===== src/rtl/quick_rs232_rx_if.sv =====
// quick_rs232_rx_if: byte handshake and status bundle between the RS-232 receiver and its consumer
interface quick_rs232_rx_if #(
  parameter int BYTE_LEN = 8
);
  logic [BYTE_LEN-1:0] rx_data;
  logic rx_valid;
  logic rx_ack;
  logic rx_parity_error;
  logic rx_frame_error;
  logic rx_overrun;
  logic rx_busy;
  modport master (
    output rx_data, rx_valid, rx_parity_error, rx_frame_error, rx_overrun, rx_busy,
    input  rx_ack
  );
  modport slave (
    input  rx_data, rx_valid, rx_parity_error, rx_frame_error, rx_overrun, rx_busy,
    output rx_ack
  );
endinterface


===== src/rtl/quick_rs232_rx.sv =====
// quick_rs232_rx: RS-232 frame receiver with valid/ack byte hand-off, error pulses and optional CTS
module quick_rs232_rx #(
  parameter int CLK_FREQ             = 50000000,
  parameter int DEFAULT_BYTE_LEN     = 8,
  parameter int DEFAULT_PARITY       = 1,
  parameter int DEFAULT_STOP_BITS    = 0,
  parameter int DEFAULT_BAUD_RATE    = 9600,
  parameter int DEFAULT_FLOW_CONTROL = 0
) (
  input  logic             clk,
  input  logic             rst,
  input  logic             rx,
  output logic             cts,
  quick_rs232_rx_if.master rx_if
);
  localparam int BL = DEFAULT_BYTE_LEN;
  localparam logic [31:0] TICKS = 32'(CLK_FREQ / DEFAULT_BAUD_RATE);
  localparam logic [31:0] HALF = TICKS / 32'd2;
  typedef enum logic [2:0] {IDLE, START, DATA, PARITY, STOP, DONE} state_t;
  if (DEFAULT_BYTE_LEN < 5 || DEFAULT_BYTE_LEN > 9 || DEFAULT_PARITY < 0 || DEFAULT_PARITY > 4 ||
      DEFAULT_STOP_BITS < 0 || DEFAULT_STOP_BITS > 2 || DEFAULT_FLOW_CONTROL < 0 ||
      DEFAULT_FLOW_CONTROL > 1 || CLK_FREQ < 2 * DEFAULT_BAUD_RATE) begin : g_bad_cfg
    $error("quick_rs232_rx: unsupported parameter set");
  end
  state_t state_q, state_d;
  logic rx_m_q, rx_s_q;
  logic armed_q, armed_d;
  logic [31:0] cnt_q, cnt_d;
  logic [3:0] bit_q, bit_d;
  logic [BL-1:0] sh_q, sh_d, data_q, data_d;
  logic par_ok_q, par_ok_d, stop_q, stop_d;
  logic valid_q, valid_d, cts_q, cts_d;
  logic pe_q, pe_d, fe_q, fe_d, ov_q, ov_d;
  logic tick_end, half_end, par_exp;
  assign tick_end = cnt_q == TICKS - 32'd1;
  assign half_end = cnt_q == HALF - 32'd1;
  assign par_exp = DEFAULT_PARITY == 1 ? ^sh_q : DEFAULT_PARITY == 2 ? ~^sh_q : DEFAULT_PARITY == 3;
  always_ff @(posedge clk) begin
    if (rst) begin
      rx_m_q   <= 1'b1;
      rx_s_q   <= 1'b1;
      state_q  <= IDLE;
      armed_q  <= 1'b0;
      cnt_q    <= '0;
      bit_q    <= '0;
      sh_q     <= '0;
      data_q   <= '0;
      par_ok_q <= 1'b1;
      stop_q   <= 1'b1;
      valid_q  <= 1'b0;
      cts_q    <= 1'b0;
      pe_q     <= 1'b0;
      fe_q     <= 1'b0;
      ov_q     <= 1'b0;
    end else begin
      rx_m_q   <= rx;
      rx_s_q   <= rx_m_q;
      state_q  <= state_d;
      armed_q  <= armed_d;
      cnt_q    <= cnt_d;
      bit_q    <= bit_d;
      sh_q     <= sh_d;
      data_q   <= data_d;
      par_ok_q <= par_ok_d;
      stop_q   <= stop_d;
      valid_q  <= valid_d;
      cts_q    <= cts_d;
      pe_q     <= pe_d;
      fe_q     <= fe_d;
      ov_q     <= ov_d;
    end
  end
  // Arming needs the line seen high in IDLE, so a held-low line after a bad stop bit cannot restart a frame
  always_comb begin
    state_d  = state_q;
    armed_d  = state_q == IDLE && (armed_q || rx_s_q);
    cnt_d    = cnt_q + 32'd1;
    bit_d    = bit_q;
    sh_d     = sh_q;
    data_d   = data_q;
    par_ok_d = par_ok_q;
    stop_d   = stop_q;
    valid_d  = valid_q & ~rx_if.rx_ack;
    pe_d     = 1'b0;
    fe_d     = 1'b0;
    ov_d     = 1'b0;
    case (state_q)
      IDLE: if (armed_q && !rx_s_q) begin
        state_d = START;
        cnt_d   = '0;
      end
      START: if (half_end) begin
        state_d  = rx_s_q ? IDLE : DATA;
        cnt_d    = '0;
        bit_d    = '0;
        par_ok_d = 1'b1;
      end
      DATA: if (tick_end) begin
        cnt_d = '0;
        sh_d  = {rx_s_q, sh_q[BL-1:1]};
        bit_d = bit_q + 4'd1;
        if (bit_q == 4'(BL - 1)) state_d = DEFAULT_PARITY == 0 ? STOP : PARITY;
      end
      PARITY: if (tick_end) begin
        cnt_d    = '0;
        par_ok_d = rx_s_q == par_exp;
        state_d  = STOP;
      end
      STOP: if (tick_end) begin
        cnt_d   = '0;
        stop_d  = rx_s_q;
        state_d = DONE;
      end
      DONE: begin
        state_d = IDLE;
        fe_d    = !stop_q;
        pe_d    = stop_q && !par_ok_q;
        if (stop_q && par_ok_q) begin
          if (!valid_q || rx_if.rx_ack) begin
            data_d  = sh_q;
            valid_d = 1'b1;
          end else begin
            ov_d = 1'b1;
          end
        end
      end
      default: state_d = IDLE;
    endcase
    cts_d = DEFAULT_FLOW_CONTROL != 0 ? ~valid_d : 1'b1;
  end
  assign cts                   = cts_q;
  assign rx_if.rx_data         = data_q;
  assign rx_if.rx_valid        = valid_q;
  assign rx_if.rx_parity_error = pe_q;
  assign rx_if.rx_frame_error  = fe_q;
  assign rx_if.rx_overrun      = ov_q;
  assign rx_if.rx_busy         = state_q != IDLE;
endmodule


===== src/flat_wrapper.sv =====
// flat-port wrapper written by rule: the top's interface ports become plain ports
module quick_rs232_rx_flat 
#(
  parameter int CLK_FREQ             = 50000000,
  parameter int DEFAULT_BYTE_LEN     = 8,
  parameter int DEFAULT_PARITY       = 1,
  parameter int DEFAULT_STOP_BITS    = 0,
  parameter int DEFAULT_BAUD_RATE    = 9600,
  parameter int DEFAULT_FLOW_CONTROL = 0
)
  (clk, rst, rx, cts, rx_if_rx_data, rx_if_rx_valid, rx_if_rx_parity_error, rx_if_rx_frame_error, rx_if_rx_overrun, rx_if_rx_busy, rx_if_rx_ack);
  quick_rs232_rx_if #(.BYTE_LEN(8)) rx_if_i ();
  input  logic clk;
  input  logic rst;
  input  logic rx;
  output logic cts;
  output wire logic [$bits(rx_if_i.rx_data)-1:0] rx_if_rx_data;
  output wire logic [$bits(rx_if_i.rx_valid)-1:0] rx_if_rx_valid;
  output wire logic [$bits(rx_if_i.rx_parity_error)-1:0] rx_if_rx_parity_error;
  output wire logic [$bits(rx_if_i.rx_frame_error)-1:0] rx_if_rx_frame_error;
  output wire logic [$bits(rx_if_i.rx_overrun)-1:0] rx_if_rx_overrun;
  output wire logic [$bits(rx_if_i.rx_busy)-1:0] rx_if_rx_busy;
  input wire logic [$bits(rx_if_i.rx_ack)-1:0] rx_if_rx_ack;
  assign rx_if_rx_data = rx_if_i.rx_data;
  assign rx_if_rx_valid = rx_if_i.rx_valid;
  assign rx_if_rx_parity_error = rx_if_i.rx_parity_error;
  assign rx_if_rx_frame_error = rx_if_i.rx_frame_error;
  assign rx_if_rx_overrun = rx_if_i.rx_overrun;
  assign rx_if_rx_busy = rx_if_i.rx_busy;
  assign rx_if_i.rx_ack = rx_if_rx_ack;
  quick_rs232_rx #(.CLK_FREQ(CLK_FREQ), .DEFAULT_BYTE_LEN(DEFAULT_BYTE_LEN), .DEFAULT_PARITY(DEFAULT_PARITY), .DEFAULT_STOP_BITS(DEFAULT_STOP_BITS), .DEFAULT_BAUD_RATE(DEFAULT_BAUD_RATE), .DEFAULT_FLOW_CONTROL(DEFAULT_FLOW_CONTROL)) u_core (.clk(clk), .rst(rst), .rx(rx), .cts(cts), .rx_if(rx_if_i));
endmodule

===== config.mk =====
export PLATFORM = asap7
export DESIGN_NAME = quick_rs232_rx_flat
export DESIGN_NICKNAME = d
export VERILOG_FILES = /design/src/rtl/quick_rs232_rx_if.sv /design/src/rtl/quick_rs232_rx.sv /design/src/flat_wrapper.sv
export SDC_FILE = /design/constraint.sdc
export NUM_CORES = 1
export LEC_CHECK = 0
export ABC_AREA = 1
export BUFFER_PORTS_ARGS = -buffer_cell BUFx2_ASAP7_75t_R
export CAP_MARGIN = 20
export CORE_UTILIZATION = 56
export CORNER = BC
export DETAILED_ROUTE_END_ITERATION = 12
export HOLD_SLACK_MARGIN = 5.0
export PLACE_DENSITY = 0.76
export SLEW_MARGIN = 5
export SYNTH_ARGS = -nofsm -noshare
export SYNTH_HDL_FRONTEND = slang
export SYNTH_SLANG_ARGS = --single-unit

===== constraint.sdc =====
# times in ps, capacitances in fF
create_clock -name clk -period 220 [get_ports clk]
set_input_delay 0 -clock clk [delete_from_list [all_inputs] [get_ports clk]]
set_output_delay 0 -clock clk [all_outputs]
set_load 1 [all_outputs]

Word-level counts from Yosys, hierarchy flattened

Cells that the tools add are included.

Register bits after elaboration: 65
Input bits: 4
Output and inout bits: 14
Word-level logic and storage cells: 83

$add $sub $neg: 2
Equal/unequal tests: 15
Mux-type cells: 23
Bitwise logic cells: 4
Reduce and logical (&&, ||, !) cells: 24

Operators by type and width:

| cell                                            | count |
|---|---|
| two-way mux 32 bit                              | 3 |
| case mux 32 bit (3 select lines)                | 1 |
| adder 32 x 1 -> 32 bit, second input constant   | 1 |
| == test 32 x 12 -> 1 bit, second input constant | 1 |
| == test 32 x 13 -> 1 bit, second input constant | 1 |
| two-way mux 3 bit                               | 6 |
| case mux 3 bit (5 select lines)                 | 1 |
| != test 2 x 1 -> 1 bit, second input constant   | 5 |
| AND reduction 3 bit                             | 3 |
| two-way mux 4 bit                               | 2 |
| case mux 4 bit (2 select lines)                 | 1 |
| parity 8 bit                                    | 1 |
| two-way mux 1 bit                               | 7 |
| == test 3 x 2 -> 1 bit, second input constant   | 2 |
| == test 3 bit, second input constant            | 2 |
| AND reduction 6 bit                             | 1 |
| OR reduction 3 bit                              | 2 |
| adder 4 x 1 -> 4 bit, second input constant     | 1 |
| == test 4 x 3 -> 1 bit, second input constant   | 1 |
| logical AND 1 bit                               | 4 |
| zero test 1 bit                                 | 4 |
| AND reduction 2 bit                             | 2 |
| nonzero test 2 bit                              | 2 |
| == test 3 x 1 -> 1 bit, second input constant   | 1 |
| other kinds (10)                                | 13 |

Logic depth before layout (Yosys ltp)

Gate-level depths: netlist of run 1.

Depth after elaboration: 5
Mapped depth: 11
Mapped depth without buffers: 10

Worst setup path before layout of run 1

No wires, ideal clock.

Path kind: register to register
Start point: register u_core.cnt_q[0]
End point: register u_core.cnt_q[20]
Library setup time: 15.2 ps
Arrival time: 199.8 ps
Data required time: 204.8 ps
Slack: 4.9 ps
Stages on the path, launching flop included: 11
Buffers on the path: 0
Clock period less this slack: 215.1 ps
Path through: DFFHQNx1 NOR2x2 NAND2x2 INVx2 NAND2x1 NOR2x1 NAND3x1 INVx1 NAND2x1 XNOR2x2 NOR2x2

Cells in the longest elaborated chain, start to end: 3
Elaborated cells on any way between the ends: 7
Classes of those cells: add/sub: 1; eq/ne: 2; mux: 4

Ends and longest elaborated chain:

| element                                        | RTL line             | source |
|---|---|---|
| start, declared                                | quick_rs232_rx.sv:28 | `logic [31:0] cnt_q, cnt_d;` |
| start signal, assigned                         | quick_rs232_rx.sv:60 | `cnt_q <= cnt_d;` |
| adder 32 x 1 -> 32 bit (tied with other cells) | quick_rs232_rx.sv:77 | `cnt_d = cnt_q + 32'd1;` |
| two-way mux 32 bit (on tied branches)          | --                   |  |
| case mux 32 bit (3 select lines) *             | quick_rs232_rx.sv:87 | `case (state_q)` |

Every way passes the cells marked *; elsewhere a longest branch is shown, timed or not.
A chain may end at the register's enable or synchronous reset.

Worst setup path in the final report of run 1

Start point: register u_core.cnt_q[23]
End point: register u_core.cnt_q[22]

Cells in the longest elaborated chain, start to end: 3
Elaborated cells on any way between the ends: 5
Classes of those cells: eq/ne: 2; mux: 3

Ends and longest elaborated chain:

| element                                                              | RTL line |
|---|---|
| == test 32 x 12 -> 1 bit or == test 32 x 13 -> 1 bit (tied branches) | quick_rs232_rx.sv:36, quick_rs232_rx.sv:35 |
| two-way mux 32 bit (on tied branches)                                | -- |
| case mux 32 bit (3 select lines) *                                   | quick_rs232_rx.sv:87 |

Marks and branches as above.

==> run summary, run 1 <==
worst slew pin tran -> 63.5 ps
Initial Util -> 0.573
Final Hold Vio Count -> 0
achievable frequency -> 4830 MHz
Clk Latency, worst-skew pair -> 48 ps
area of the mapped netlist -> 57.8 µm²
Root Buffer -> BUFx2
post-layout minimum cycle time -> 207 ps
M4 WL -> 64 µm
first-pass GRT wire length -> 1560 µm
vias in the first global route -> 3536
RSZ-0062 raised after global routing -> no
Sink Count -> 65
adder-cell share of the synthesized area -> 0
PD cells -> 12600 mW/mm²
RD Place Congestion -> 0.533
GRT Max-Usage Layer -> M2
Max clock buf depth -> 2
n_diodes -> 0
Pre-antenna DRT Iters -> 4
critical-path cell with the highest stage delay -> DFFHQNx1
via count -> 3672
Layout Skew -> 3.93 ps
max-slew headroom at the worst pin -> 0.802
leakage power -> 43.1 nW
Commonest cells post-synth -> NOR2x1 (73), DFFHQNx1 (65), NAND2x1 (58)
status -> complete, no violations
Die Y -> 12.2 µm
Worst path max stage delay -> 54 ps
Critical Path, Cell by Cell -> NAND2x1 > NOR2x1 > NAND2x1 > NOR2x2 > INVx3 > NOR2x2 > OAI21x1 > OAI21x1 > BUFx6f > NOR2x1
row count -> 37
peak supply drop -> 6.81 mV
Routed Wire Length -> 902 µm
Core Area -> 101 µm²
simple-gate portion of the synthesized area -> 0.356
DRC -> 0
WL/cell -> 1.49 µm
fillcell total -> 530
area grow syn2layout -> 13.7%
Fin Hold WS -> 8.15 ps
Post-Syn Nets -> 466
main combinational cell family by area after synthesis -> simple AND/OR/NAND/NOR gates
count leader, synth -> NOR2x1
num ports -> 18
async set-or-reset flop fraction in the synthesized netlist -> 0
DP Wirelength -> 689 µm
final setup fails -> 0
M2 GRT Util -> 0.180
Req. time, crit path -> 258 ps
total CTS buffers -> 9
CTS tree -> done
xor and xnor area share after synthesis -> 0.0971
top-area cell type share of the netlist area -> 0.328
FF/Latch Area -> 19.0 µm²
total of warnings raised by yosys -> 1
max-slew violations -> 0
CP max FO -> 13
Avg Inst Size Synth -> 0.125 µm²
M4 GRT Util -> 0.0239
period utilization -> 0.940
M3 Track Usage GR -> 0.162
total placed instance area -> 62.9 µm²
via/cell ratio -> 6.08
Worst Setup End Kind -> flop
WL M2 -> 364 µm
Cells after Synth -> 462
top cells by area, synth -> DFFHQNx1 (33%), NOR2x1 (11%), NAND2x1 (8.8%)
Hold WC Path Type -> in2reg
area leader, netlist -> DFFHQNx1
drt initial violations -> 59
#FFs+latches synth -> 65
die area -> 148 µm²
M3 WL -> 456 µm
Congestion Overflow GR -> 0
commonest register cell after synthesis -> DFFHQNx1
die width -> 12.2 µm
CP startpoint kind -> flop
GR Util All Layers -> 0.0804
final net count -> 529
crit path DAT -> 244 ps
Post-Route Setup TNS -> 0 ps
final instance area -> 65.8 µm²
IO buf count -> 17
post-synth cell types -> 27
share of layout cells above drive strength 1 -> 0.308
Max-cap violations -> 0
share of the yosys chip area belonging to registers -> 0.328
largest net degree at the start of global routing -> 27
area of the multi-input gates -> 34.4 µm²
CTS H-tree depth -> 3
Crit Path Class -> reg2reg
Compound-Gate Fraction of Synth Area -> 0.138
ANT nets after route -> 0
Clock transition at path regs -> 27 ps
-- final timing paths --
path	start	to	slack, ps	cells after the start
worst min-delay path	rx_if_rx_ack	u_core.rx_if.rx_valid	8	6
worst max-delay path	u_core.cnt_q[23]	u_core.cnt_q[22]	13	10
worst max register to register	u_core.cnt_q[23]	u_core.cnt_q[22]	13	10
worst min register to register	u_core.rx_m_q	u_core.rx_s_q	34	1
-- sequential cells by signal, summed over array words and instances, names as in the netlist, 3 cells and up --
| name | flops |
|---|---|
| u_core.sh_q | 8 |
| u_core.state_q | 3 |
| u_core.cnt_q | 32 |
| u_core.rx_if.rx_data | 8 |
| u_core.bit_q | 4 |
-- critical path, delay by kind of cell (launching register included) --
family	cells	cell delay [ps]
DFF	1	54
AOI/OAI and AO/OA	2	25
and+or+nand+nor	6	76
buffers and inverters	2	34
-- per-stage QoR --
stage,instances,utilization,power (mW),worst slack (ps)
final,604,0.652,0.829,13.1
after global routing,604,0.652,0.850,2.47
after CTS,602,0.648,0.832,8.13
after detailed placement,574,0.623,0.519,7.16
after global placement,574,0.623,0.518,10.4
after floorplan,462,-,0.512,4.93
-- report_power, final --
| group | switching, mW | internal [mW] | total [mW] |
|---|---|---|---|
| Sequential | 0.00330 | 0.447 | 0.450 |
| Combinational | 0.0328 | 0.0230 | 0.0558 |
| Clock | 0.182 | 0.141 | 0.322 |
-- cells in the final DEF, fill, tap and decap left out, types with 8 or more instances in the layout --
| master | count |
|---|---|
| INVx1 | 56 |
| BUFx2 | 38 |
| DFFHQNx1 | 65 |
| OR4x1 | 8 |
| NOR2x2 | 14 |
| NAND2x1 | 57 |
| XOR2x2 | 29 |
| AOI21x1 | 30 |
| NOR2x1 | 73 |
| NAND3x1 | 14 |
| AND2x2 | 10 |
| OAI21x1 | 12 |
| AND3x1 | 14 |
| BUFx3 | 39 |
| AO21x1 | 27 |
-- metal layers --
metal  vias to the layer above  share of wire
M1                        1571              -
M2                        1944           0.40
M3                         141           0.51
M4                          16          0.071
M5                           0          0.018
M6                           0              0
M7                           -              0
-- area by class of cell --
| class | instances | share of cell area |
|---|---|---|
| inverters | 63 | 0.0437 |
| multi-input cells | 316 | 0.523 |
| clock inverters | 5 | 0.00643 |
| flip-flops and latches | 65 | 0.288 |
| clock buffers | 11 | 0.0184 |
| well taps | 74 | 0.0328 |
| repair buffers | 70 | 0.0880 |
-- timing repair --
item                                   4_1_cts  5_1_grt
hold buffers                                12        0
setup endpoints to repair                    0        4
setup buffers                                0        2
endpoints found under the hold margin       61        0
resized for setup                            0        3
-- logic make-up after synthesis --
logic type | after synthesis
AOI/OAI and AO/OA | 75
xor gates and xnor gates | 35
buffers and inverters | 81
DFF | 65
and+or+nand+nor | 206
No activity file was read; power rests on OpenSTA's default activity.
==> run 2: changes to the inputs <==
--- a/config.mk
+++ b/config.mk
@@ -8,11 +8,11 @@
 export ABC_AREA = 1
 export BUFFER_PORTS_ARGS = -buffer_cell BUFx2_ASAP7_75t_R
 export CAP_MARGIN = 20
-export CORE_UTILIZATION = 56
+export CORE_UTILIZATION = 50
 export CORNER = BC
 export DETAILED_ROUTE_END_ITERATION = 12
 export HOLD_SLACK_MARGIN = 5.0
-export PLACE_DENSITY = 0.76
+export PLACE_DENSITY = 0.69
 export SLEW_MARGIN = 5
 export SYNTH_ARGS = -nofsm -noshare
 export SYNTH_HDL_FRONTEND = slang
==> run 2 against run 1 <==
- count of clock-buffer cells in the layout rose by 1
- cell area rose by 0.18%
- clock skew fell by 1.0 ps
- fmax fell by 3.4%
- first-iteration DRC count fell by 34%
- combinational power fell by 4.1%
- register-to-register slack got worse by 7 ps
- critical path depth did not move
- largest cell class unchanged
==> run summary, run 2 (synthesized netlist as in run 1, its figures left out) <==
R2R Setup Slk -> 6 ps
die area -> 163 µm²
M3 WL -> 422 µm
peak supply drop -> 8.66 mV
final instance area -> 65.9 µm²
status -> complete, no violations
PD cells -> 13900 mW/mm²
Layout Skew -> 2.91 ps
Levels on crit path -> 10
period utilization -> 0.973
Initial Util -> 0.514
vias in the first global route -> 3413
WHS Path Cells -> 6
post-layout minimum cycle time -> 214 ps
Worst Path Buf+Inv -> 2
total placed instance area -> 62.8 µm²
first-pass GRT wire length -> 1460 µm
final setup fails -> 0
Clock transition at path regs -> 18 ps
Sink Count -> 65
R2R depth -> 10
Pre-antenna DRT Iters -> 3
CP max FO -> 19
final worst slack -> 5.92 ps
Worst path max stage delay -> 51 ps
Routed Wire Length -> 862 µm
Hold WC Path Type -> in2reg
Core Area -> 113 µm²
crit path DAT -> 252 ps
Fin Hold WS -> 10.9 ps
num ports -> 18
fillcell total -> 593
Post-Route Setup TNS -> 0 ps
leakage power -> 43.0 nW
largest net degree at the start of global routing -> 27
commonest non-fill, non-tap cell in the layout -> NOR2x1
Max-cap violations -> 0
Root Buffer -> BUFx4
die width -> 12.8 µm
IO buf count -> 17
total CTS buffers -> 9
CTS H-tree depth -> 3
Die Y -> 12.8 µm
Congestion Overflow GR -> 0
max-slew violations -> 0
CTS tree -> done
n_diodes -> 0
GR Util All Layers -> 0.0679
Clk Latency, worst-skew pair -> 47 ps
most frequent cells in the layout -> NOR2x1 (73), DFFHQNx1 (63), NAND2x1 (58)
worst slew pin tran -> 61.4 ps
drt initial violations -> 39
Worst Setup End Kind -> flop
achievable frequency -> 4670 MHz
share of layout cells above drive strength 1 -> 0.302
WL M2 -> 377 µm
post-placement setup slack -> 7.48 ps
final net count -> 525
row count -> 39
ANT nets after route -> 0
Crit path max-delay family -> simple AND/OR/NAND/NOR gates
via/cell ratio -> 5.97
M4 WL -> 47 µm
RSZ-0062 raised after global routing -> no
Critical Path, Cell by Cell -> NAND2x1 > NOR2x1 > NAND2x1 > NOR2x2 > INVx3 > NOR2x2 > OAI21x1 > OAI21x1 > BUFx6f > NOR2x1
Final Hold Vio Count -> 0
max-slew headroom at the worst pin -> 0.808
WL/cell -> 1.43 µm
Max clock buf depth -> 2
RD Place Congestion -> 0.564
via count -> 3603
CP startpoint kind -> flop
Biggest register -> u_core.cnt_q
area grow syn2layout -> 13.9%
Crit Path Class -> reg2reg
max FFs per register -> 32
critical-path cell with the highest stage delay -> DFFHQNx1
DRC -> 0
Req. time, crit path -> 258 ps
DP Wirelength -> 681 µm
==> run 2: cell types whose count changed in the layout (fill, tap and decap cells not counted), sizes merged <==
cell / before / now
BUF: 81 / 78
INV: 68 / 67
==> run 2: worst min-delay path: stages <==
cell    delay, ps
BUFx2          10
BUFx2          11
BUFx2          13
NOR2x1          6
BUFx2          13
OA21x2         16
==> run 2: area by class of cell <==
| class | instances | area [µm²] | area share |
|---|---|---|---|
| repair buffers | 66 | 5.41 | 0.0821 |
| multi-input cells | 316 | 34.2 | 0.519 |
| flip-flops and latches | 65 | 19.0 | 0.288 |
| inverters | 63 | 2.87 | 0.0436 |
| well taps | 78 | 2.27 | 0.0345 |
| clock buffers | 12 | 1.82 | 0.0277 |
| clock inverters | 4 | 0.350 | 0.00531 |
==> run 2: power by group <==
part,leakage (nW),switching (mW),internal (mW)
Clock,1.86,0.180,0.231
Sequential,10.6,0.00358,0.449
Combinational,30.5,0.0319,0.0216
==> run 2: timing repair <==
action	CTS	global route
hold endpoints to repair	48	0
resized for setup	0	2
setup endpoints to repair	0	7
hold buffers	12	0
setup buffers	0	0
==> run 2: path summary, 6_finish.rpt <==
check                   start               endpoint
max reg2reg  u_core.cnt_q[24]       u_core.cnt_q[22]
min              rx_if_rx_ack  u_core.rx_if.rx_valid
min reg2reg     u_core.rx_m_q          u_core.rx_s_q
max          u_core.cnt_q[24]       u_core.cnt_q[22]
==> run 2: layer usage <==
metal  vias up  GRT usage  part of all wire
M6           0          0                 0
M3         101      0.136              0.49
M2        1923      0.157              0.44
M7           -          0                 0
M1        1562          -                 -
M5           0     0.0198             0.017
M4          17     0.0187             0.055
==> run 2: metrics by stage <==
step,utilization,std cells,power [mW]
after floorplan,-,462,0.512
after global placement,0.558,576,0.518
after detailed placement,0.558,576,0.519
after CTS,0.585,604,0.922
after global routing,0.585,604,0.937
final,0.585,604,0.916
